Note: the PDK is modified. The flow below ran on IHP SG13G2 with a modified .lib file, in which the cells' delays, pin capacitances and power were randomly rescaled. The results are therefore not those of the original IHP SG13G2. The other PDK files (.lef, .gds, wire RC) are unchanged.

$ cat src/rtl/htif_mem_pkg.sv
// -----------------------------------------------------------------------------
// htif_mem_pkg
// Shared types and constants for the HTIF host-side memory burst bridge.
//   htifStateE     : bridge FSM states (IDLE/WR/WACK/RD/RDRAIN)
//   RW_READ/RW_WRITE : encodings of the request direction bit
//   bytesPerBeat() : number of bytes moved by one data beat
// -----------------------------------------------------------------------------
package htif_mem_pkg;

   typedef enum logic [2:0] {
      IDLE,
      WR,
      WACK,
      RD,
      RDRAIN
   } htifStateE;

   localparam logic RW_READ  = 1'b0;
   localparam logic RW_WRITE = 1'b1;

   function automatic int bytesPerBeat(input int dataWidth);
      return dataWidth / 8;
   endfunction

endpackage

$ cat src/rtl/htif_mem_bridge.sv
// -----------------------------------------------------------------------------
// htif_mem_bridge
// Host (HTIF/debug) burst bridge in front of the shared async-read byte memory.
// Turns request / write-data / response valid-ready channels into the memory's
// host write port (hw_*) and host read port (hr_*). Bursts of req_len+1 beats
// use an incrementing address that wraps modulo the memory size.
//
// Ports:
//   clk, reset                 single clock, synchronous active-high reset
//   req_valid/ready/rw/addr/len burst request channel (rw: 0 read, 1 write)
//   wd_valid/ready/data/mask   write beat channel
//   rsp_valid/ready/data/last/err response channel (one ack per write burst,
//                              one response per beat for reads)
//   hw_addr/data/mask/en       registered memory write port, one-cycle strobe
//   hr_addr / hr_data          memory read port, hr_data combinational
//
// Build option:
//   HTIF_MEM_BRIDGE_ALIGN_CHECK_EN  when defined, a request whose start address
//   is not beat aligned touches no memory and answers with rsp_err=1.
// -----------------------------------------------------------------------------
module htif_mem_bridge
   import htif_mem_pkg::*;
#(
   parameter int  NUM_BYTES      = 1 << 21,
   parameter int  DATA_WIDTH     = 32,
   parameter int  LEN_WIDTH      = 8,
   localparam int ADDR_WIDTH     = $clog2(NUM_BYTES),
   localparam int BYTES_PER_BEAT = bytesPerBeat(DATA_WIDTH)
) (
   input  logic                      clk,
   input  logic                      reset,
   input  logic                      req_valid,
   output logic                      req_ready,
   input  logic                      req_rw,
   input  logic [ADDR_WIDTH-1:0]     req_addr,
   input  logic [LEN_WIDTH-1:0]      req_len,
   input  logic                      wd_valid,
   output logic                      wd_ready,
   input  logic [DATA_WIDTH-1:0]     wd_data,
   input  logic [DATA_WIDTH/8-1:0]   wd_mask,
   output logic                      rsp_valid,
   input  logic                      rsp_ready,
   output logic [DATA_WIDTH-1:0]     rsp_data,
   output logic                      rsp_last,
   output logic                      rsp_err,
   output logic [ADDR_WIDTH-1:0]     hw_addr,
   output logic [DATA_WIDTH-1:0]     hw_data,
   output logic [DATA_WIDTH/8-1:0]   hw_mask,
   output logic                      hw_en,
   output logic [ADDR_WIDTH-1:0]     hr_addr,
   input  logic [DATA_WIDTH-1:0]     hr_data
);

   htifStateE                 state_q, state_d;
   logic [ADDR_WIDTH-1:0]     curAddr_q, curAddr_d;
   logic [LEN_WIDTH-1:0]      beatsLeft_q, beatsLeft_d;
   logic                      rspValid_q, rspValid_d;
   logic [DATA_WIDTH-1:0]     rspData_q, rspData_d;
   logic                      rspLast_q, rspLast_d;
   logic [ADDR_WIDTH-1:0]     hwAddr_q, hwAddr_d;
   logic [DATA_WIDTH-1:0]     hwData_q, hwData_d;
   logic [DATA_WIDTH/8-1:0]   hwMask_q, hwMask_d;
   logic                      hwEn_q, hwEn_d;
   logic                      reqAccept;
   logic                      beatAccept;

`ifdef HTIF_MEM_BRIDGE_ALIGN_CHECK_EN
   localparam int OFF_BITS = $clog2(BYTES_PER_BEAT);
   logic                      reqMisaligned;
   logic                      err_q, err_d;
   logic                      rspErr_q, rspErr_d;

   assign reqMisaligned = (req_addr[OFF_BITS-1:0] != '0);
   assign rsp_err       = rspErr_q;
`else
   assign rsp_err       = 1'b0;
`endif

   // Ready signals are gated by reset so every output reads 0 while in reset.
   assign req_ready  = (state_q == IDLE) && !reset;
   assign wd_ready   = (state_q == WR) && !reset;
   assign reqAccept  = req_valid && req_ready;
   assign beatAccept = wd_valid && wd_ready;

   // The read address follows the burst pointer only while reading, so the
   // memory read port sits at 0 otherwise.
   assign hr_addr   = (state_q == RD) ? curAddr_q : '0;

   assign rsp_valid = rspValid_q;
   assign rsp_data  = rspData_q;
   assign rsp_last  = rspLast_q;
   assign hw_addr   = hwAddr_q;
   assign hw_data   = hwData_q;
   assign hw_mask   = hwMask_q;
   assign hw_en     = hwEn_q;

   // Next-state and datapath logic. hw_en defaults low so every accepted
   // write beat produces exactly one strobe cycle. In RD a new beat is loaded
   // whenever the response register is empty or being drained this cycle,
   // which gives one beat per cycle under continuous rsp_ready.
   always_comb begin
      state_d     = state_q;
      curAddr_d   = curAddr_q;
      beatsLeft_d = beatsLeft_q;
      rspValid_d  = rspValid_q;
      rspData_d   = rspData_q;
      rspLast_d   = rspLast_q;
      hwAddr_d    = hwAddr_q;
      hwData_d    = hwData_q;
      hwMask_d    = hwMask_q;
      hwEn_d      = 1'b0;
`ifdef HTIF_MEM_BRIDGE_ALIGN_CHECK_EN
      err_d       = err_q;
      rspErr_d    = rspErr_q;
`endif

      unique case (state_q)
         IDLE: begin
            if (reqAccept) begin
               curAddr_d   = req_addr;
               beatsLeft_d = req_len;
`ifdef HTIF_MEM_BRIDGE_ALIGN_CHECK_EN
               err_d = reqMisaligned;
               if (req_rw == RW_WRITE) begin
                  state_d = WR;
               end else if (reqMisaligned) begin
                  state_d    = RDRAIN;
                  rspValid_d = 1'b1;
                  rspLast_d  = 1'b1;
                  rspData_d  = '0;
                  rspErr_d   = 1'b1;
               end else begin
                  state_d = RD;
               end
`else
               state_d = (req_rw == RW_WRITE) ? WR : RD;
`endif
            end
         end

         WR: begin
            if (beatAccept) begin
`ifdef HTIF_MEM_BRIDGE_ALIGN_CHECK_EN
               if (!err_q) begin
                  hwEn_d   = 1'b1;
                  hwAddr_d = curAddr_q;
                  hwData_d = wd_data;
                  hwMask_d = wd_mask;
               end
`else
               hwEn_d   = 1'b1;
               hwAddr_d = curAddr_q;
               hwData_d = wd_data;
               hwMask_d = wd_mask;
`endif
               curAddr_d   = curAddr_q + ADDR_WIDTH'(BYTES_PER_BEAT);
               beatsLeft_d = beatsLeft_q - LEN_WIDTH'(1);
               if (beatsLeft_q == '0) begin
                  state_d    = WACK;
                  rspValid_d = 1'b1;
                  rspLast_d  = 1'b1;
                  rspData_d  = '0;
`ifdef HTIF_MEM_BRIDGE_ALIGN_CHECK_EN
                  rspErr_d   = err_q;
`endif
               end
            end
         end

         WACK: begin
            if (rsp_ready) begin
               state_d    = IDLE;
               rspValid_d = 1'b0;
               rspLast_d  = 1'b0;
`ifdef HTIF_MEM_BRIDGE_ALIGN_CHECK_EN
               rspErr_d   = 1'b0;
`endif
            end
         end

         RD: begin
            if (!rspValid_q || rsp_ready) begin
               rspData_d   = hr_data;
               rspValid_d  = 1'b1;
               rspLast_d   = (beatsLeft_q == '0);
               curAddr_d   = curAddr_q + ADDR_WIDTH'(BYTES_PER_BEAT);
               beatsLeft_d = beatsLeft_q - LEN_WIDTH'(1);
               if (beatsLeft_q == '0) begin
                  state_d = RDRAIN;
               end
            end
         end

         RDRAIN: begin
            if (rsp_ready) begin
               state_d    = IDLE;
               rspValid_d = 1'b0;
               rspLast_d  = 1'b0;
`ifdef HTIF_MEM_BRIDGE_ALIGN_CHECK_EN
               rspErr_d   = 1'b0;
`endif
            end
         end

         default: begin
            state_d = IDLE;
         end
      endcase
   end

   // State and datapath registers. Reset abandons any burst in flight: the
   // write strobe and pending response are cleared and no ack is produced.
   always_ff @(posedge clk) begin
      if (reset) begin
         state_q     <= IDLE;
         curAddr_q   <= '0;
         beatsLeft_q <= '0;
         rspValid_q  <= 1'b0;
         rspData_q   <= '0;
         rspLast_q   <= 1'b0;
         hwAddr_q    <= '0;
         hwData_q    <= '0;
         hwMask_q    <= '0;
         hwEn_q      <= 1'b0;
`ifdef HTIF_MEM_BRIDGE_ALIGN_CHECK_EN
         err_q       <= 1'b0;
         rspErr_q    <= 1'b0;
`endif
      end else begin
         state_q     <= state_d;
         curAddr_q   <= curAddr_d;
         beatsLeft_q <= beatsLeft_d;
         rspValid_q  <= rspValid_d;
         rspData_q   <= rspData_d;
         rspLast_q   <= rspLast_d;
         hwAddr_q    <= hwAddr_d;
         hwData_q    <= hwData_d;
         hwMask_q    <= hwMask_d;
         hwEn_q      <= hwEn_d;
`ifdef HTIF_MEM_BRIDGE_ALIGN_CHECK_EN
         err_q       <= err_d;
         rspErr_q    <= rspErr_d;
`endif
      end
   end

endmodule

$ cat config.mk
export PLATFORM = ihp-sg13g2
export DESIGN_NAME = htif_mem_bridge
export DESIGN_NICKNAME = d
export VERILOG_FILES = /design/src/rtl/htif_mem_pkg.sv /design/src/rtl/htif_mem_bridge.sv
export SDC_FILE = /design/constraint.sdc
export NUM_CORES = 1
export LEC_CHECK = 0
export BUFFER_PORTS_ARGS = -buffer_cell sg13g2_buf_2
export CORE_MARGIN = 20
export CORE_UTILIZATION = 52
export DETAILED_ROUTE_END_ITERATION = 7
export LIB_FILES = /design/modified/sg13g2_stdcell_typ_1p20V_25C.lib
export PLACE_DENSITY = 0.86
export SLEW_MARGIN = 20
export SYNTH_ARGS = -nofsm -noshare
export SYNTH_HDL_FRONTEND = slang
export SYNTH_SLANG_ARGS = --single-unit
export TNS_END_PERCENT = 30
$ cat constraint.sdc
create_clock -name clk -period 1.05 [get_ports clk]
set_input_delay 0.0525 -clock clk [delete_from_list [all_inputs] [get_ports clk]]
set_output_delay 0.0525 -clock clk [all_outputs]
set_load 0.05 [all_outputs]
$ cat ihp-sg13g2_excerpts/config.mk
# Some lines of ihp-sg13g2/config.mk
# The design's config.mk overrides what is set with ?=.
export DONT_USE_CELLS += \
sg13g2_lgcp_1 \
sg13g2_sighold \
sg13g2_slgcp_1 \
sg13g2_dfrbp_2
export MIN_ROUTING_LAYER    ?= Metal2
export MAX_ROUTING_LAYER    ?= Metal5
$ cat ihp-sg13g2_excerpts/tech.lef
# Some lines of ihp-sg13g2/lef/sg13g2_tech.lef
LAYER Metal1
  TYPE ROUTING ;
  DIRECTION HORIZONTAL ;
  PITCH 0.42 ;
  WIDTH 0.16 ;
END Metal1
LAYER Metal2
  TYPE ROUTING ;
  DIRECTION VERTICAL ;
  PITCH 0.48 ;
  WIDTH 0.20 ;
END Metal2
LAYER Metal3
  TYPE ROUTING ;
  DIRECTION HORIZONTAL ;
  PITCH 0.42 ;
  WIDTH 0.20 ;
END Metal3
LAYER Metal4
  TYPE ROUTING ;
  DIRECTION VERTICAL ;
  PITCH 0.48 ;
  WIDTH 0.20 ;
END Metal4
LAYER Metal5
  TYPE ROUTING ;
  DIRECTION HORIZONTAL ;
  PITCH 0.42 ;
  WIDTH 0.20 ;
END Metal5
# Some lines of ihp-sg13g2/lef/sg13g2_stdcell.lef
SITE CoreSite
  CLASS CORE ;
  SIZE 0.48 BY 3.78 ;
END CoreSite
$ cat ihp-sg13g2_excerpts/setRC.tcl
# Some lines of ihp-sg13g2/setRC.tcl
# kohm/um and pF/um, for estimates until the routed wires are extracted.
set_layer_rc -layer Metal2 -resistance 2.53519E-03 -capacitance 1.69121E-04
set_layer_rc -layer Metal3 -resistance 1.54329E-03 -capacitance 1.82832E-04
set_layer_rc -layer Metal4 -resistance 6.31424E-04 -capacitance 1.66454E-04
set_layer_rc -layer Metal5 -resistance 6.84051E-04 -capacitance 8.57431E-05
set_wire_rc -signal -resistance 2.07259E-03 -capacitance 1.73072E-04
set_wire_rc -clock -resistance 2.48603E-03 -capacitance 1.44812E-04
$ cat ihp-sg13g2_excerpts/modified/cells.lib
/* modified .lib: these are not the original PDK's values */
/* Excerpt of the modified library that the flow read. Cells: for some kinds of gate, the type with
   the most instances after synthesis of the first run. It also covers part of the worst setup path
   after synthesis of the first run. Delay tables are given for some arcs of that path, cut to the
   rows and columns near its slews and loads. Where several tables fit an arc's edges, the slowest
   sets its delay; tables that set no delay on this path are left out. Further tables are examples,
   with their first few index points only. Everything else is left out. */
/* /design/modified/sg13g2_stdcell_typ_1p20V_25C.lib (modified) */
library (sg13g2_stdcell_typ_1p20V_25C) {
  delay_model : table_lookup;
  capacitive_load_unit (1,pf);
  leakage_power_unit : "1pW";
  time_unit : "1ns";
  voltage_unit : "1V";
  nom_voltage : 1.2;
  power_lut_template (POWER_7x7ds1) {
    variable_1 : input_transition_time;
    variable_2 : total_output_net_capacitance;
  }
  lu_table_template (TIMING_DELAY_7x7ds1) {
    variable_1 : input_net_transition;
    variable_2 : total_output_net_capacitance;
  }
  power_lut_template (passive_POWER_7x1ds1) {
    variable_1 : input_transition_time;
  }
  cell (sg13g2_a21o_1) {
    area : 12.7008;
    pin (X) {
      direction : "output";
      function : "((A1*A2)+B1)";
      timing () {
        related_pin : "A2";
        timing_sense : positive_unate;
        timing_type : combinational;
        when : "!B1";
        cell_fall (TIMING_DELAY_7x7ds1) {
          index_1 ("0.0186, 0.0966");
          index_2 ("0.001, 0.0234, 0.039");
          values ( \
            "0.100553, 0.165033, 0.201213", \
            "0.131804, 0.196942, 0.23306" \
          );
        }
      }
    }
    pin (A1) {
      direction : "input";
      capacitance : 0.00296216;
    }
    pin (A2) {
      direction : "input";
      capacitance : 0.00306;
    }
    pin (B1) {
      direction : "input";
      capacitance : 0.00286848;
    }
  }
  cell (sg13g2_a21oi_1) {
    area : 9.072;
    cell_leakage_power : 59.528;
    pin (Y) {
      direction : "output";
      function : "!((A1*A2)+B1)";
      timing () {
        related_pin : "B1";
        timing_sense : negative_unate;
        timing_type : combinational;
        when : "(A1 * !A2)";
        cell_fall (TIMING_DELAY_7x7ds1) {
          index_1 ("0.0186, 0.0966");
          index_2 ("0.001, 0.0234");
          values ( \
            "0.0222611, 0.0743531", \
            "0.0440485, 0.120523" \
          );
        }
      }
    }
    pin (A1) {
      direction : "input";
      capacitance : 0.00328517;
    }
    pin (A2) {
      direction : "input";
      capacitance : 0.00332394;
    }
    pin (B1) {
      direction : "input";
      capacitance : 0.00313734;
    }
  }
  cell (sg13g2_and2_1) {
    area : 9.072;
    cell_leakage_power : 81.1899;
    pin (X) {
      direction : "output";
      function : "(A*B)";
      timing () {
        related_pin : "A";
        timing_sense : positive_unate;
        timing_type : combinational;
        cell_rise (TIMING_DELAY_7x7ds1) {
          index_1 ("0.0186, 0.0966, 0.174");
          index_2 ("0.001, 0.0234");
          values ( \
            "0.0411044, 0.0837508", \
            "0.0610621, 0.104312", \
            "0.0741588, 0.117921" \
          );
        }
      }
    }
    pin (A) {
      direction : "input";
      capacitance : 0.00254256;
    }
    pin (B) {
      direction : "input";
      capacitance : 0.00253612;
    }
  }
  cell (sg13g2_buf_1) {
    area : 7.2576;
    cell_leakage_power : 50.7458;
    pin (X) {
      direction : "output";
      function : "A";
    }
    pin (A) {
      direction : "input";
      capacitance : 0.00282924;
    }
  }
  cell (sg13g2_buf_4) {
    area : 14.5152;
    pin (X) {
      direction : "output";
      function : "A";
      timing () {
        related_pin : "A";
        timing_sense : positive_unate;
        timing_type : combinational;
        cell_fall (TIMING_DELAY_7x7ds1) {
          index_1 ("0.0186, 0.0966, 0.174");
          index_2 ("0.001, 0.0936");
          values ( \
            "0.0636935, 0.129179", \
            "0.101842, 0.168356", \
            "0.127016, 0.195657" \
          );
        }
      }
    }
    pin (A) {
      direction : "input";
      capacitance : 0.00462769;
    }
  }
  cell (sg13g2_dfrbpq_1) {
    area : 48.9888;
    cell_leakage_power : 204.206;
    pin (Q) {
      direction : "output";
      function : "IQ";
      timing () {
        related_pin : "CLK";
        timing_sense : non_unate;
        timing_type : rising_edge;
        cell_fall (TIMING_DELAY_7x7ds1) {
          index_1 ("0.0186, 0.0966, 0.174");
          index_2 ("0.001, 0.0234, 0.039");
          values ( \
            "0.100285, 0.135927, 0.158425", \
            "0.124731, 0.160454, 0.183042", \
            "0.141165, 0.17687, 0.199432" \
          );
        }
      }
    }
    pin (CLK) {
      direction : "input";
      capacitance : 0.00371137;
      internal_power () {
        rise_power (passive_POWER_7x1ds1) {
          index_1 ("0.0186, 0.0966");
          values ( \
            "0.0111573, 0.0107671" \
          );
        }
      }
    }
    pin (D) {
      direction : "input";
      capacitance : 0.00190229;
    }
    pin (RESET_B) {
      direction : "input";
      capacitance : 0.00681612;
    }
    ff (IQ,IQN) {
      clear : "RESET_B'";
      clocked_on : "CLK";
      next_state : "D";
    }
  }
  cell (sg13g2_inv_1) {
    area : 5.4432;
    cell_leakage_power : 27.0914;
    pin (Y) {
      direction : "output";
      function : "!(A)";
      timing () {
        related_pin : "A";
        timing_sense : negative_unate;
        timing_type : combinational;
        cell_rise (TIMING_DELAY_7x7ds1) {
          index_1 ("0.0186, 0.0966");
          index_2 ("0.001, 0.0234");
          values ( \
            "0.0203591, 0.0840479", \
            "0.0394351, 0.126105" \
          );
        }
      }
    }
    pin (A) {
      direction : "input";
      capacitance : 0.00306817;
    }
  }
  cell (sg13g2_mux2_1) {
    area : 18.144;
    cell_leakage_power : 177.364;
    pin (X) {
      direction : "output";
      function : "(!S*A0)+(S*A1)";
      timing () {
        related_pin : "A0";
        timing_sense : positive_unate;
        timing_type : combinational;
        cell_rise (TIMING_DELAY_7x7ds1) {
          index_1 ("0.0186, 0.0966, 0.174");
          index_2 ("0.001, 0.0234, 0.039");
          values ( \
            "0.0451022, 0.0854183, 0.11076", \
            "0.0653764, 0.105882, 0.131279", \
            "0.0791729, 0.120189, 0.145667" \
          );
        }
      }
    }
    pin (A0) {
      direction : "input";
      capacitance : 0.00300299;
    }
    pin (A1) {
      direction : "input";
      capacitance : 0.00311538;
    }
    pin (S) {
      direction : "input";
      capacitance : 0.00545433;
    }
  }
  cell (sg13g2_nand2_1) {
    area : 7.2576;
    cell_leakage_power : 53.6221;
    pin (Y) {
      direction : "output";
      function : "!(A*B)";
      timing () {
        related_pin : "B";
        timing_sense : negative_unate;
        timing_type : combinational;
        cell_rise (TIMING_DELAY_7x7ds1) {
          index_1 ("0.0966, 0.174");
          index_2 ("0.001, 0.0234, 0.039");
          values ( \
            "0.0376104, 0.0961006, 0.128169", \
            "0.0474753, 0.121032, 0.156566" \
          );
        }
        cell_fall (TIMING_DELAY_7x7ds1) {
          index_1 ("0.6408, 1.263");
          index_2 ("0.001, 0.0234, 0.039");
          values ( \
            "0.084042, 0.235652, 0.303153", \
            "0.108998, 0.320506, 0.40927" \
          );
        }
      }
      internal_power () {
        related_pin : "B";
        rise_power (POWER_7x7ds1) {
          index_1 ("0.0186, 0.0966");
          index_2 ("0.001, 0.0234");
          values ( \
            "0.00140025, 0.00150616", \
            "0.00129074, 0.00140844" \
          );
        }
      }
    }
    pin (A) {
      direction : "input";
      capacitance : 0.0031168;
    }
    pin (B) {
      direction : "input";
      capacitance : 0.00321637;
    }
  }
  cell (sg13g2_nor3_1) {
    area : 9.072;
    cell_leakage_power : 58.9521;
    pin (Y) {
      direction : "output";
      function : "!(A+B+C)";
    }
    pin (A) {
      direction : "input";
      capacitance : 0.00331208;
    }
    pin (B) {
      direction : "input";
      capacitance : 0.00332449;
    }
    pin (C) {
      direction : "input";
      capacitance : 0.00318864;
    }
  }
  cell (sg13g2_nor4_1) {
    area : 10.8864;
    pin (Y) {
      direction : "output";
      function : "!(A+B+C+D)";
      timing () {
        related_pin : "B";
        timing_sense : negative_unate;
        timing_type : combinational;
        cell_rise (TIMING_DELAY_7x7ds1) {
          index_1 ("0.0186, 0.0966");
          index_2 ("0.0234, 0.039, 0.0648");
          values ( \
            "0.313587, 0.465678, 0.717026", \
            "0.335409, 0.487997, 0.739728" \
          );
        }
      }
    }
    pin (A) {
      direction : "input";
      capacitance : 0.00328543;
    }
    pin (B) {
      direction : "input";
      capacitance : 0.0033033;
    }
    pin (C) {
      direction : "input";
      capacitance : 0.00326956;
    }
    pin (D) {
      direction : "input";
      capacitance : 0.00311585;
    }
  }
  cell (sg13g2_o21ai_1) {
    area : 9.072;
    cell_leakage_power : 67.1192;
    pin (Y) {
      direction : "output";
      function : "!((A1+A2)*B1)";
      timing () {
        related_pin : "A1";
        timing_sense : negative_unate;
        timing_type : combinational;
        cell_rise (TIMING_DELAY_7x7ds1) {
          index_1 ("0.0186, 0.0966");
          index_2 ("0.001, 0.0234, 0.039");
          values ( \
            "0.0481259, 0.161011, 0.238308", \
            "0.0686508, 0.184343, 0.261844" \
          );
        }
      }
      internal_power () {
        related_pin : "B1";
        rise_power (POWER_7x7ds1) {
          index_1 ("0.0186, 0.0966");
          index_2 ("0.001, 0.0234, 0.039");
          values ( \
            "0.00220946, 0.00287948, 0.00286953", \
            "0.00200937, 0.00257155, 0.00262239" \
          );
        }
      }
    }
    pin (A1) {
      direction : "input";
      capacitance : 0.00367499;
    }
    pin (A2) {
      direction : "input";
      capacitance : 0.00364125;
    }
    pin (B1) {
      direction : "input";
      capacitance : 0.0034985;
    }
  }
  cell (sg13g2_or2_1) {
    area : 9.072;
    cell_leakage_power : 43.6601;
    pin (X) {
      direction : "output";
      function : "(A+B)";
      timing () {
        related_pin : "A";
        timing_sense : positive_unate;
        timing_type : combinational;
        cell_rise (TIMING_DELAY_7x7ds1) {
          index_1 ("0.0186, 0.0966, 0.174");
          index_2 ("0.001, 0.0234");
          values ( \
            "0.038893, 0.0844153", \
            "0.064536, 0.110419", \
            "0.0810729, 0.127556" \
          );
        }
      }
    }
    pin (A) {
      direction : "input";
      capacitance : 0.00224656;
    }
    pin (B) {
      direction : "input";
      capacitance : 0.00209038;
    }
  }
  cell (sg13g2_tiehi) {
    area : 7.2576;
    cell_leakage_power : 27.2911;
    pin (L_HI) {
      direction : "output";
      function : "1";
    }
  }
  cell (sg13g2_xor2_1) {
    area : 14.5152;
    cell_leakage_power : 77.6231;
    pin (X) {
      direction : "output";
      function : "(A^B)";
      timing () {
        related_pin : "A";
        timing_sense : non_unate;
        timing_type : combinational;
        cell_rise (TIMING_DELAY_7x7ds1) {
          index_1 ("0.0186, 0.0966, 0.174");
          index_2 ("0.001, 0.0234, 0.039");
          values ( \
            "0.0616625, 0.2002, 0.295085", \
            "0.0917066, 0.234955, 0.330148", \
            "0.110093, 0.264212, 0.360201" \
          );
        }
      }
    }
    pin (A) {
      direction : "input";
      capacitance : 0.00545801;
    }
    pin (B) {
      direction : "input";
      capacitance : 0.00487883;
    }
  }
}
(results with the modified .lib)
=== After elaboration in Yosys (flattened, before gate mapping) ===
Cells that the tools add are included.

* $add $sub $neg: 2
* Eq/ne operators: 10
* Multiplexer cells: 29
* Bitwise logic cells: 1
* Reductions and logical operators: 19

{| class="wikitable"
|+ Operators with widths
! operator !! number
|-
| two-way mux 32 bit || 3
|-
| two-way mux 21 bit || 4
|-
| case mux 32 bit (2 select lines) || 1
|-
| case mux 21 bit (3 select lines) || 1
|-
| two-way mux 8 bit || 3
|-
| case mux 8 bit (3 select lines) || 1
|-
| adder 21 x 3 -> 21 bit, second input constant || 1
|-
| two-way mux 3 bit || 6
|-
| case mux 3 bit (4 select lines) || 1
|-
| logical NOT 8 bit || 1
|-
| != test 2 x 1 -> 1 bit, second input constant || 4
|-
| AND reduction 4 bit || 2
|-
| subtractor 8 x 1 -> 8 bit, second input constant || 1
|-
| == test 3 x 2 -> 1 bit, second input constant || 2
|-
| two-way mux 1 bit || 6
|-
| case mux 1 bit (3 select lines) || 2
|-
| AND reduction 6 bit || 1
|-
| nonzero test 3 bit || 2
|-
| AND reduction 5 bit || 1
|-
| logical AND 1 bit || 4
|-
| != test 2 bit, second input constant || 2
|-
| OR reduction 2 bit || 2
|-
| == test 3 x 1 -> 1 bit, second input constant || 1
|-
| == test 3 bit, second input constant || 1
|-
| 7 further kinds || 8
|}

* Register bits after elaboration: 124
* Input bits: 103
* Output and inout bits: 116
* Logic and storage cells: 71

=== Depth between registers and ports, before layout ===
Gate-level depths: netlist of the first run.

* Word-level depth: 5
* Gate-level depth with buffers: 9
* Gate-level depth less buffers: 5

=== Least setup slack after synthesis of the first run ===
OpenSTA, ideal clock, no wires.

* Path kind: register to register
* From: reg state_q[1]
* To: reg curAddr_q[15]
* Setup time: 0.078 ns
* Arrival time: 1.266 ns
* Data required time: 0.972 ns
* Path slack: -0.294 ns
* Cell stages (with the launch flop): 7
* Buffers on the path: 1
* Period minus slack after synthesis: 1.344 ns
* Path through: dfrbpq_1 buf_4 nor4_1 nand2_1 nand2_1 a21oi_1 a21o_1

* Longest elaborated chain between the ends: 5
* Elaborated cells on any way between the ends: 13
* Classes of those cells: eq/ne (5); mux (1); reduce/logical (7)

{| class="wikitable"
|+ Ends and longest elaborated chain
! item !! line !! source
|-
| from (decl) || htif_mem_bridge.sv:54 || <nowiki>htifStateE state_q, state_d;</nowiki>
|-
| from (signal assigned) || htif_mem_bridge.sv:230 || <nowiki>state_q <= state_d;</nowiki>
|-
| logical NOT 3 bit || htif_mem_bridge.sv:80 || <nowiki>assign req_ready = (state_q == IDLE) && !reset;</nowiki>
|-
| logical AND 1 bit || htif_mem_bridge.sv:80 ||
|-
| via req_ready || htif_mem_bridge.sv:33 || <nowiki>output logic req_ready,</nowiki>
|-
| logical AND 1 bit || htif_mem_bridge.sv:82 || <nowiki>assign reqAccept = req_valid && req_ready;</nowiki>
|-
| != test 2 bit (no line) || - ||
|-
| AND reduction 4 bit (no line) || - ||
|-
| to (signal assigned) || htif_mem_bridge.sv:231 || <nowiki>curAddr_q <= curAddr_d;</nowiki>
|-
| to (decl) || htif_mem_bridge.sv:55 || <nowiki>logic [ADDR_WIDTH-1:0] curAddr_q, curAddr_d;</nowiki>
|}

The timed path passes the listed nets, and every way through them passes these cells.
A chain may end at the register's enable or synchronous reset.

=== Worst setup path after layout of the first run ===
* From: reg state_q[2]
* To: reg curAddr_q[2]

* Longest elaborated chain between the ends: 5
* Elaborated cells on any way between the ends: 13
* Classes of those cells: eq/ne (5); mux (1); reduce/logical (7)

{| class="wikitable"
|+ Ends and longest elaborated chain
! item !! line
|-
| == test 3 x 1 -> 1 bit or logical NOT 3 bit (tied branches) || htif_mem_bridge.sv:81, htif_mem_bridge.sv:117, htif_mem_bridge.sv:80
|-
| logical AND 1 bit, on equally long branches || htif_mem_bridge.sv:81, htif_mem_bridge.sv:80
|-
| logical AND 1 bit, on equally long branches || htif_mem_bridge.sv:83, htif_mem_bridge.sv:82
|-
| != test 2 bit (no line) || -
|-
| AND reduction 4 bit (no line) || -
|}

Parallel ways exist; a longest one is shown, timed or not.

=== Use of the excerpt's cells after synthesis of the first run ===
{| class="wikitable"
|+ Cells by type
! cell !! number !! area (µm²)
|-
| nand2_1 || 143 || 1037.8
|-
| dfrbpq_1 || 124 || 6074.6
|-
| o21ai_1 || 99 || 898.1
|-
| and2_1 || 65 || 589.7
|-
| a21oi_1 || 41 || 372.0
|-
| a21o_1 || 34 || 431.8
|-
| buf_1 || 27 || 196.0
|-
| nor3_1 || 18 || 163.3
|-
| inv_1 || 15 || 81.6
|-
| nor4_1 || 10 || 108.9
|-
| mux2_1 || 7 || 127.0
|-
| buf_4 || 6 || 87.1
|-
| or2_1 || 3 || 27.2
|-
| xor2_1 || 1 || 14.5
|-
| tiehi || 1 || 7.3
|-
| types not in the excerpt (19) || 104 || 1110.1
|-
| all cells || 698 || 11327.0
|}

=== Cell delays on the worst setup path before layout of the first run ===
OpenSTA, ideal clock, no wires.

* Path kind: register to register
* Launch clock arrival: 0.0000 ns

{| class="wikitable"
|+ Arc by arc
! cell !! arc !! edges !! slew at the input (ns) !! fanout !! load capacitance (pF) !! cell delay (ns) !! output arrival (ns)
|-
| dfrbpq_1 || CLK to Q || rise to fall || 0.0000 || 2 || 0.0109 || 0.1101 || 0.1101
|-
| buf_4 || A to X || fall to fall || 0.0278 || 10 || 0.0367 || 0.0935 || 0.2036
|-
| nor4_1 || B to Y || fall to rise || 0.0434 || 3 || 0.0559 || 0.6378 || 0.8414
|-
| nand2_1 || B to Y || rise to fall || 0.8001 || 6 || 0.0189 || 0.2239 || 1.0654
|-
| nand2_1 || B to Y || fall to rise || 0.1609 || 1 || 0.0032 || 0.0528 || 1.1182
|-
| a21oi_1 || B1 to Y || rise to fall || 0.0384 || 1 || 0.0030 || 0.0330 || 1.1512
|-
| a21o_1 || A2 to X || fall to fall || 0.0481 || 1 || 0.0019 || 0.1150 || 1.2662
|}

* Arrival time: 1.2662 ns
* Data required time: 0.9724 ns
* Path slack: -0.2939 ns

(results with the modified .lib)
==> results.yml, run 1 <==
floorplanning:
  core_um2: 21170
  die_y_um: 187.6
  tap_cells: 0
  rows: 38
  io_pins: 219
  die_w_um: 187.6
  dieArea_um2: 35190
  initial_utilization: 0.5351
final_layout:
  layout_commonest_cell: "buf_2"
  postLayoutCellArea_um2: 18430
  fill_cells: 596
  layout_common_cells: "229 x buf_2, 143 x nand2_1, 124 x tiehi"
  final_nets: 1338
  multiInputGateArea_um2: 4696
  final-seq-area_um2: 6080
  fin_cells: 1237
  insertedDiodeCount: 0
  area_growth_pct: 62.68
  drive_gt1_frac: 0.2886
logic_synthesis:
  syn-cell-area_um2: 11330
  synthCells: 698
  ys_seq_elements: 124
  yosys_warnings: 1
  synth_area_per_cell_um2: 16.23
  ys_types: 34
  synth_xor_area_frac: 0.001281
  yosysTopAreaCellShare: 0.5363
  synth_simple_gate_area_share: 0.2247
  yosysTopAreaCell: "dfrbpq_1"
  synthMuxAreaShare: 0.01121
  synth-compound-area-share: 0.1685
  yosysSeqAreaShare: 0.5363
  synth_comb_area_leader: "simple AND/OR/NAND/NOR gates"
  synthFlopType: "dfrbpq_1"
  synth.area.top_cells: "dfrbpq_1 54%, nand2_1 9.2%, o21ai_1 7.9%"
sta:
  drv_slew: 0
  rsz0062_at_grt: "yes"
  max_slew_margin: 0.9178
  fin_crit_ns: 1.123
  finalCritPeriodShare: 1.070
  setup_viol_count_final: 30
  final-hold-violation-count: 0
  layout_setup_ws_ns: -0.07328
  clock.fmax_mhz: 890.3
  worst_slew_pin_slew_ns: 0.2061
  skew_ns: 0.01469
  fanout_violations: 1
detailed_routing:
  routed_wl_mm: 37.79
  drt-vias-per-instance: 5.995
  ant_nets: 0
  drt_iter0_drc: 636
  remaining_drc_errors: 0
  avgRoutedWirePerCell_um: 30.55
  vias: 7416
  dr.pass1.iters: 4
job:
  drv_cap: 0
critical_path:
  end_kind: "register"
  path_buf_inv: 4
  cp.depth: 8
  cpPeakStageDelay_ns: 0.14
  cpMaxStageDelayCell: "a221oi_1"
  worstPathRequired_ns: 1.36
  crit_path_max_fanout: 5
  crit_family: "buffers and inverters"
  rr_worst_depth: 8
  crit_top_cell: "buf_2"
  start_kind: "register"
  worstPathArrival_ns: 1.43
  cp_cell_sequence: "nand2b_2 -> buf_2 -> buf_2 -> a221oi_1 -> nor3_2 -> buf_2 -> buf_1 -> a221oi_1"
  criticalPathCategory: "register to register"
power:
  p_sw_mw: 5.135
  power_mw: 20.76
  p_clk_frac: 0.415
  seq_power_share: 0.370
  p_comb_frac: 0.214
  pwr_density_cell_nw_per_um2: 1126
  power_leakage_nw: 181.8
  p_int_mw: 15.62
  p_sw_frac: 0.2474
  peakVddDrop_mv: 26.96
clock_network:
  clock_sinks: 124
  numCtsBuffers: 49
  cts.path.max_buffers: 3
  cts.htree.levels: 5
  cts_root_buf: "buf_8"
  clk_pin_slew_ns: 0.03
  cts_tree: "built"
  clock_latency_ns: 0.41
outcome:
  violations: "max-fanout violations, negative setup slack"
  status: "finished with violations"
min_path:
  min_path_type: "input pin to register"
  whs_path_depth: 5
grt:
  gr-usage-all-layers: 0.1390
  grt_pass1_wl_mm: 55.38
  grt_max_degree: 17
  antenna_found_initial: 0
  grt-ovfl-total: 0
  grt_pass1_vias: 7142
placed_design:
  globalplace.congestion: 0.5909
  dp_cells: 1067
  pre_cts_slack_ns: 0.008678
  postPlaceCellArea_um2: 14480
  post-dp-hpwl_mm: 22.22
  port_buffers: 217
worst paths after layout:
kind                 from  slack [ns]             to
max            state_q[2]       -0.07   curAddr_q[2]
min          req_addr[19]        0.07  curAddr_q[19]
max reg2reg    state_q[2]       -0.07   curAddr_q[2]
min reg2reg  curAddr_q[0]        0.19     hw_addr[0]
cells by family after synthesis:
| kind of cell | after synthesis |
|---|---|
| muxes | 7 |
| xor gates and xnor gates | 1 |
| other | 2 |
| DFF | 124 |
| and+or+nand+nor | 300 |
| AOI/OAI and AO/OA | 190 |
| buffers and inverters | 74 |
tightest hold or removal path: stages:
cell and delay, ns:
buf_2 0.06, inv_1 0.06, a22oi_1 0.12, o21ai_1 0.10, a21oi_1 0.06
final cells by class:
type	count	area share
inverter	16	0.005120
clock buffer	53	0.08360
timing repair buffer	421	0.2773
tie	125	0.04923
multi-input combinational	498	0.2548
sequential	124	0.3300
layer usage:
layer / up-vias / track usage / wire length, um
Metal1: 3429 / - / -
Metal2: 3523 / 0.3904 / 20590
Metal3: 462 / 0.1822 / 14250
Metal4: 2 / 0.009836 / 2915
Metal5: - / 0 / 24
cell usage after synthesis, types with 2 or more instances:
| cell type | number |
|---|---|
| a21o_1 | 34 |
| nand3_1 | 9 |
| or4_1 | 2 |
| nor2b_1 | 3 |
| buf_1 | 27 |
| a221oi_1 | 8 |
| buf_4 | 6 |
| buf_8 | 3 |
| inv_1 | 15 |
| nor2_2 | 4 |
| o21ai_1 | 99 |
| nor3_2 | 2 |
| buf_2 | 22 |
| a21oi_1 | 41 |
| nand2b_1 | 7 |
| and2_1 | 65 |
| nor4_1 | 10 |
| or2_1 | 3 |
| nor2_1 | 16 |
| dfrbpq_1 | 124 |
| nand2_1 | 143 |
| nor3_1 | 18 |
| and3_1 | 4 |
| nand4_1 | 7 |
| and4_1 | 5 |
| a22oi_1 | 7 |
| mux2_1 | 7 |
sequential cells by signal, indices dropped and copies added, names as in the netlist:
register and cells:
beatsLeft_q 8, curAddr_q 21, hw_addr 21, hw_data 32
hw_en 1, hw_mask 4, rsp_data 32, rsp_last 1
rsp_valid 1, state_q 3
power by group through the flow:
stage	combinational (mW)	clock [mW]	sequential [mW]
2_1_floorplan	1.87	0	8.01
3_3_place_gp	3.32	0	7.66
3_5_place_dp	3.37	0	7.68
4_1_cts	4.01	8.53	7.63
5_1_grt	4.70	8.85	7.72
6_report	4.45	8.62	7.68
timing repair:
action                                  in CTS  in global routing
endpoints found under the setup margin      22                119
resized for setup                           77                 33
pin swaps                                    5                  7
hold buffers                               101                  0
setup buffers                               10                  9
hold endpoints to repair                   103                  0
through the flow:
stage | hold WS [ns] | setup TNS, ns | util
after floorplan | 0.1187 | -0.009839 | -
after global routing | 0.07419 | -3.316 | 0.8706
after global placement | 0.1821 | 0 | 0.6841
after detailed placement | 0.1858 | 0 | 0.6841
final | 0.07233 | -1.265 | 0.8706
after CTS | 0.02707 | -2.654 | 0.8606
Power figures use the tool's default switching activity.
==> run 2, diff against run 1 <==
CORE_ASPECT_RATIO = 0.75   (was not set)
(results with the modified .lib)
==> run 2 against run 1 <==
The run still ends with max-fanout violations, negative setup slack unresolved. Sequential power is essentially flat. Register-to-register slack is essentially flat. Global-route usage is essentially flat. Routed wire length grew 4.7%. First-iteration DRC count grew 8.8%. Utilization grew 0.57 points. Critical path type is now register to output pin. Critical endpoint is now hr_addr[12]. Largest cell class unchanged.
==> results.yml, run 2 (synthesis gave the netlist of run 1 again) <==
outcome:
  status: "finished with violations"
  violations: "max-fanout violations, negative setup slack"
critical_path:
  start_kind: "register"
  worstPathRequired_ns: 1.00
  criticalPathCategory: "register to output pin"
  crit_path_max_fanout: 4
  worstPathArrival_ns: 1.10
  end_kind: "output pin"
power:
  peakVddDrop_mv: 22.21
  pwr_density_cell_nw_per_um2: 1130
  power_mw: 20.98
  power_leakage_nw: 178.7
sta:
  fin_tns_setup_ns: -2.719
  rsz0062_at_grt: "yes"
  fanout_violations: 1
  max_slew_margin: 0.9001
  fin_crit_ns: 1.157
  finalCritPeriodShare: 1.102
  drv_slew: 0
  worst_slew_pin_slew_ns: 0.2506
  skew_ns: 0.01975
  layout_setup_ws_ns: -0.1074
  clock.fmax_mhz: 864.0
  final-hold-violation-count: 0
  setup_viol_count_final: 42
final_layout:
  final-seq-area_um2: 6080
  postLayoutCellArea_um2: 18570
  layout_common_cells: "233 x buf_2, 142 x nand2_1, 124 x tiehi"
  fin_cells: 1245
  multiInputGateArea_um2: 4730
  fill_cells: 600
  drive_gt1_frac: 0.2972
  layout_commonest_cell: "buf_2"
  final_nets: 1346
  area_growth_pct: 63.98
  insertedDiodeCount: 0
clock_network:
  clock_sinks: 124
  clock_latency_ns: 0.42
  numCtsBuffers: 49
  cts.htree.levels: 5
  cts_root_buf: "buf_8"
  cts.path.max_buffers: 3
  cts_tree: "built"
  clk_pin_slew_ns: 0.03
placed_design:
  dp_cells: 1075
  globalplace.congestion: 0.5862
  post-dp-hpwl_mm: 22.85
  port_buffers: 217
  postPlaceCellArea_um2: 14580
  pre_cts_slack_ns: -0.03843
detailed_routing:
  dr_wl_metal3_mm: 15.47
  avgRoutedWirePerCell_um: 31.78
  routed_wl_mm: 39.57
  drt-vias-per-instance: 6.141
  ant_nets: 0
  vias: 7646
  metal4WireLength_mm: 4.235
  wl_metal2_mm: 19.63
  remaining_drc_errors: 0
  dr.pass1.iters: 5
  drt_iter0_drc: 692
grt:
  gr-usage-all-layers: 0.1391
  antenna_found_initial: 0
  grt-ovfl-total: 0
  grt_pass1_vias: 7309
  grt_max_degree: 17
  grt_pass1_wl_mm: 55.58
floorplanning:
  die_y_um: 167.8
  dieArea_um2: 35310
  initial_utilization: 0.5344
  die_w_um: 210.4
  core_um2: 21200
  rows: 33
  io_pins: 219
  tap_cells: 0
job:
  drv_cap: 0
min_path:
  min_path_type: "input pin to register"
==> run 2: per-layer routing <==
metal   GRT usage  up-vias  share of wire
Metal1          -     3450              -
Metal5   0.001663        -         0.0058
Metal3     0.1948      614           0.39
Metal4    0.02392       25           0.11
Metal2     0.3585     3557           0.50
==> run 2: through the flow <==
stage | utilization | hold slack, ns
6_report | 0.8763 | 0.04020
5_1_grt | 0.8763 | 0.04254
4_1_cts | 0.8612 | 0.01609
3_5_place_dp | 0.6877 | 0.1856
3_3_place_gp | 0.6877 | 0.1817
2_1_floorplan | - | 0.1187
==> run 2: power breakdown <==
part | switching (mW) | internal, mW
clock | 2.31 | 6.31
sequential | 0.386 | 7.28
combinational | 2.54 | 2.16
total | 5.23 | 15.7
==> run 2: cell type report <==
cell class,count,share of cell area
flip-flops and latches,124,0.3273
repair buffers,429,0.2811
multi-input cells,498,0.2547
clock buffers,53,0.08293
tie cells,125,0.04884
inverters,16,0.005080
==> run 2: timing repair <==
item                       CTS  global route
setup buffers                6            11
pin swaps                    5            17
setup endpoints to repair   29           100
hold buffers               102             0
gates resized for setup     72            44
hold endpoints to repair   102             0
==> run 2: worst paths after layout <==
check	start	endpoint	slack, ns	depth (start not counted)
setup reg to reg	state_q[2]	beatsLeft_q[7]	-0.07	9
setup / recovery	state_q[2]	hr_addr[12]	-0.11	5
hold / removal	reset	hw_addr[2]	0.04	6
hold reg to reg	curAddr_q[1]	hw_addr[1]	0.19	2
==> run 2: worst max-delay path: stages, from the launching register on <==
cell	delay (ns)
dfrbpq_2	0.12
nand2b_2	0.10
nor2_2	0.16
buf_2	0.15
and2_1	0.08
buf_8	0.09
==> run 3, diff against run 2 <==
CORE_UTILIZATION = 50   (was 52)
PLACE_DENSITY = 0.83   (was 0.86)
(results with the modified .lib)
==> run 3 against run 2 <==
Setup slack improved by 0.0025 ns. The run ends with negative hold slack, max-fanout violations, negative setup slack unresolved. Utilization fell by 1.5 points. First-iteration DRC count rose by 6.9%. Critical path type unchanged. Routed wire length rose by 2.4%. Fmax rose by 0.22%. Clock-buffer cell count did not move. Sequential share of layout area fell by 0.067 points.
==> results.yml, run 3 (synthesis gave the netlist of run 1 again) <==
grt:
  grt_pass1_vias: 7368
  grt_util_metal4: 0.01603
  grt_max_degree: 17
  grt_pass1_wl_mm: 56.92
  use_metal3: 0.1979
  grt.busiest_layer: "Metal2"
  gr-usage-all-layers: 0.1407
  metal2_usage: 0.3716
  antenna_found_initial: 0
  grt-ovfl-total: 0
min_path:
  min_path_type: "input pin to register"
  whs_path_depth: 5
detailed_routing:
  ant_nets: 0
  drt-vias-per-instance: 6.133
  routed_wl_mm: 40.52
  remaining_drc_errors: 0
  wl_metal2_mm: 20.47
  avgRoutedWirePerCell_um: 32.57
  drt_iter0_drc: 740
  dr.pass1.iters: 5
  dr_wl_metal3_mm: 15.99
  vias: 7629
  metal4WireLength_mm: 4.029
critical_path:
  worstPathArrival_ns: 1.10
  crit_path_max_fanout: 7
  rr_worst_depth: 6
  criticalPathCategory: "register to output pin"
  end_kind: "output pin"
  worstPathRequired_ns: 1.00
  start_kind: "register"
floorplanning:
  die_y_um: 170.4
  core_um2: 21610
  tap_cells: 0
  io_pins: 219
  die_w_um: 213.8
  initial_utilization: 0.5240
  rows: 33
  dieArea_um2: 36420
outcome:
  violations: "negative hold slack, max-fanout violations, negative setup slack"
  status: "finished with violations"
sta:
  rsz0062_at_grt: "yes"
  fanout_violations: 1
  final-hold-violation-count: 1
  fin_crit_ns: 1.155
  finalCritPeriodShare: 1.100
  max_slew_margin: 0.8848
  setup_viol_count_final: 30
  hold_slack_ns: -0.0002585
  worst_slew_pin_slew_ns: 0.2889
  skew_ns: 0.01321
  layout_setup_ws_ns: -0.1049
  drv_slew: 0
  clock.fmax_mhz: 865.9
clock_network:
  clock_latency_ns: 0.42
  numCtsBuffers: 49
  clock_sinks: 124
  clk_pin_slew_ns: 0.03
  cts.htree.levels: 5
  cts.path.max_buffers: 3
  cts_tree: "built"
  cts_root_buf: "buf_8"
placed_design:
  port_buffers: 217
  pre_cts_slack_ns: -0.08370
  globalplace.congestion: 0.5857
  post-dp-hpwl_mm: 22.87
power:
  power_leakage_nw: 189.6
  peakVddDrop_mv: 21.74
  pwr_density_cell_nw_per_um2: 1125
final_layout:
  final-seq-area_um2: 6080
  drive_gt1_frac: 0.2870
  insertedDiodeCount: 0
  layout_common_cells: "219 x buf_2, 143 x nand2_1, 124 x tiehi"
  multiInputGateArea_um2: 4690
  utilization: 0.8611
  area_growth_pct: 64.31
  fill_cells: 645
  final_nets: 1345
  layout_commonest_cell: "buf_2"
job:
  drv_cap: 0
-- run 3: final cells by class --
| type | count | area share |
|---|---|---|
| Timing Repair Buffer | 428 | 0.2849 |
| Tie cell | 125 | 0.04874 |
| Multi-Input combinational cell | 498 | 0.2520 |
| Clock buffer | 53 | 0.08276 |
| Inverter | 16 | 0.004972 |
| Sequential cell | 124 | 0.3267 |
-- run 3: metal layers --
layer	vias to the layer above	part of all wire
Metal1	3435	-
Metal3	556	0.39
Metal5	-	0.00081
Metal2	3630	0.51
Metal4	8	0.099
-- run 3: path summary, 6_finish.rpt --
check,startpoint,end,slack [ns]
max reg2reg,state_q[1],curAddr_q[17],-0.09
min reg2reg,curAddr_q[0],hw_addr[0],0.19
min,reset,rsp_valid,-0.0003
max,state_q[2],hr_addr[19],-0.10
-- run 3: timing repair --
item                                    in CTS  in global routing
endpoints found under the hold margin      102                  2
setup buffers                                6                 11
hold buffers                               101                  1
resized for setup                           79                 36
pin swaps                                    5                 10
endpoints found under the setup margin      40                 93
-- run 3: power breakdown --
part | internal [mW] | switching (mW)
clock | 6.31 | 2.30
sequential | 7.28 | 0.399
combinational | 2.15 | 2.50
total | 15.7 | 5.20
-- run 3: stage by stage --
stage | std cells | area, um^2 | total power [mW] | setup TNS (ns)
4_1_cts | 1232 | 18330 | 20.28 | -2.811
2_1_floorplan | 821 | 12230 | 9.881 | -0.009839
3_5_place_dp | 1072 | 14590 | 11.13 | -0.9175
5_1_grt | 1244 | 18610 | 21.44 | -4.139
6_report | 1244 | 18610 | 20.94 | -1.902
3_3_place_gp | 1070 | 14570 | 11.05 | 0
-- run 3: worst max-delay path, stage by stage (launching register included) --
cell	delay, ns
dfrbpq_2	0.12
nand2b_2	0.12
buf_2	0.11
buf_4	0.10
nor3_2	0.11
buf_8	0.13
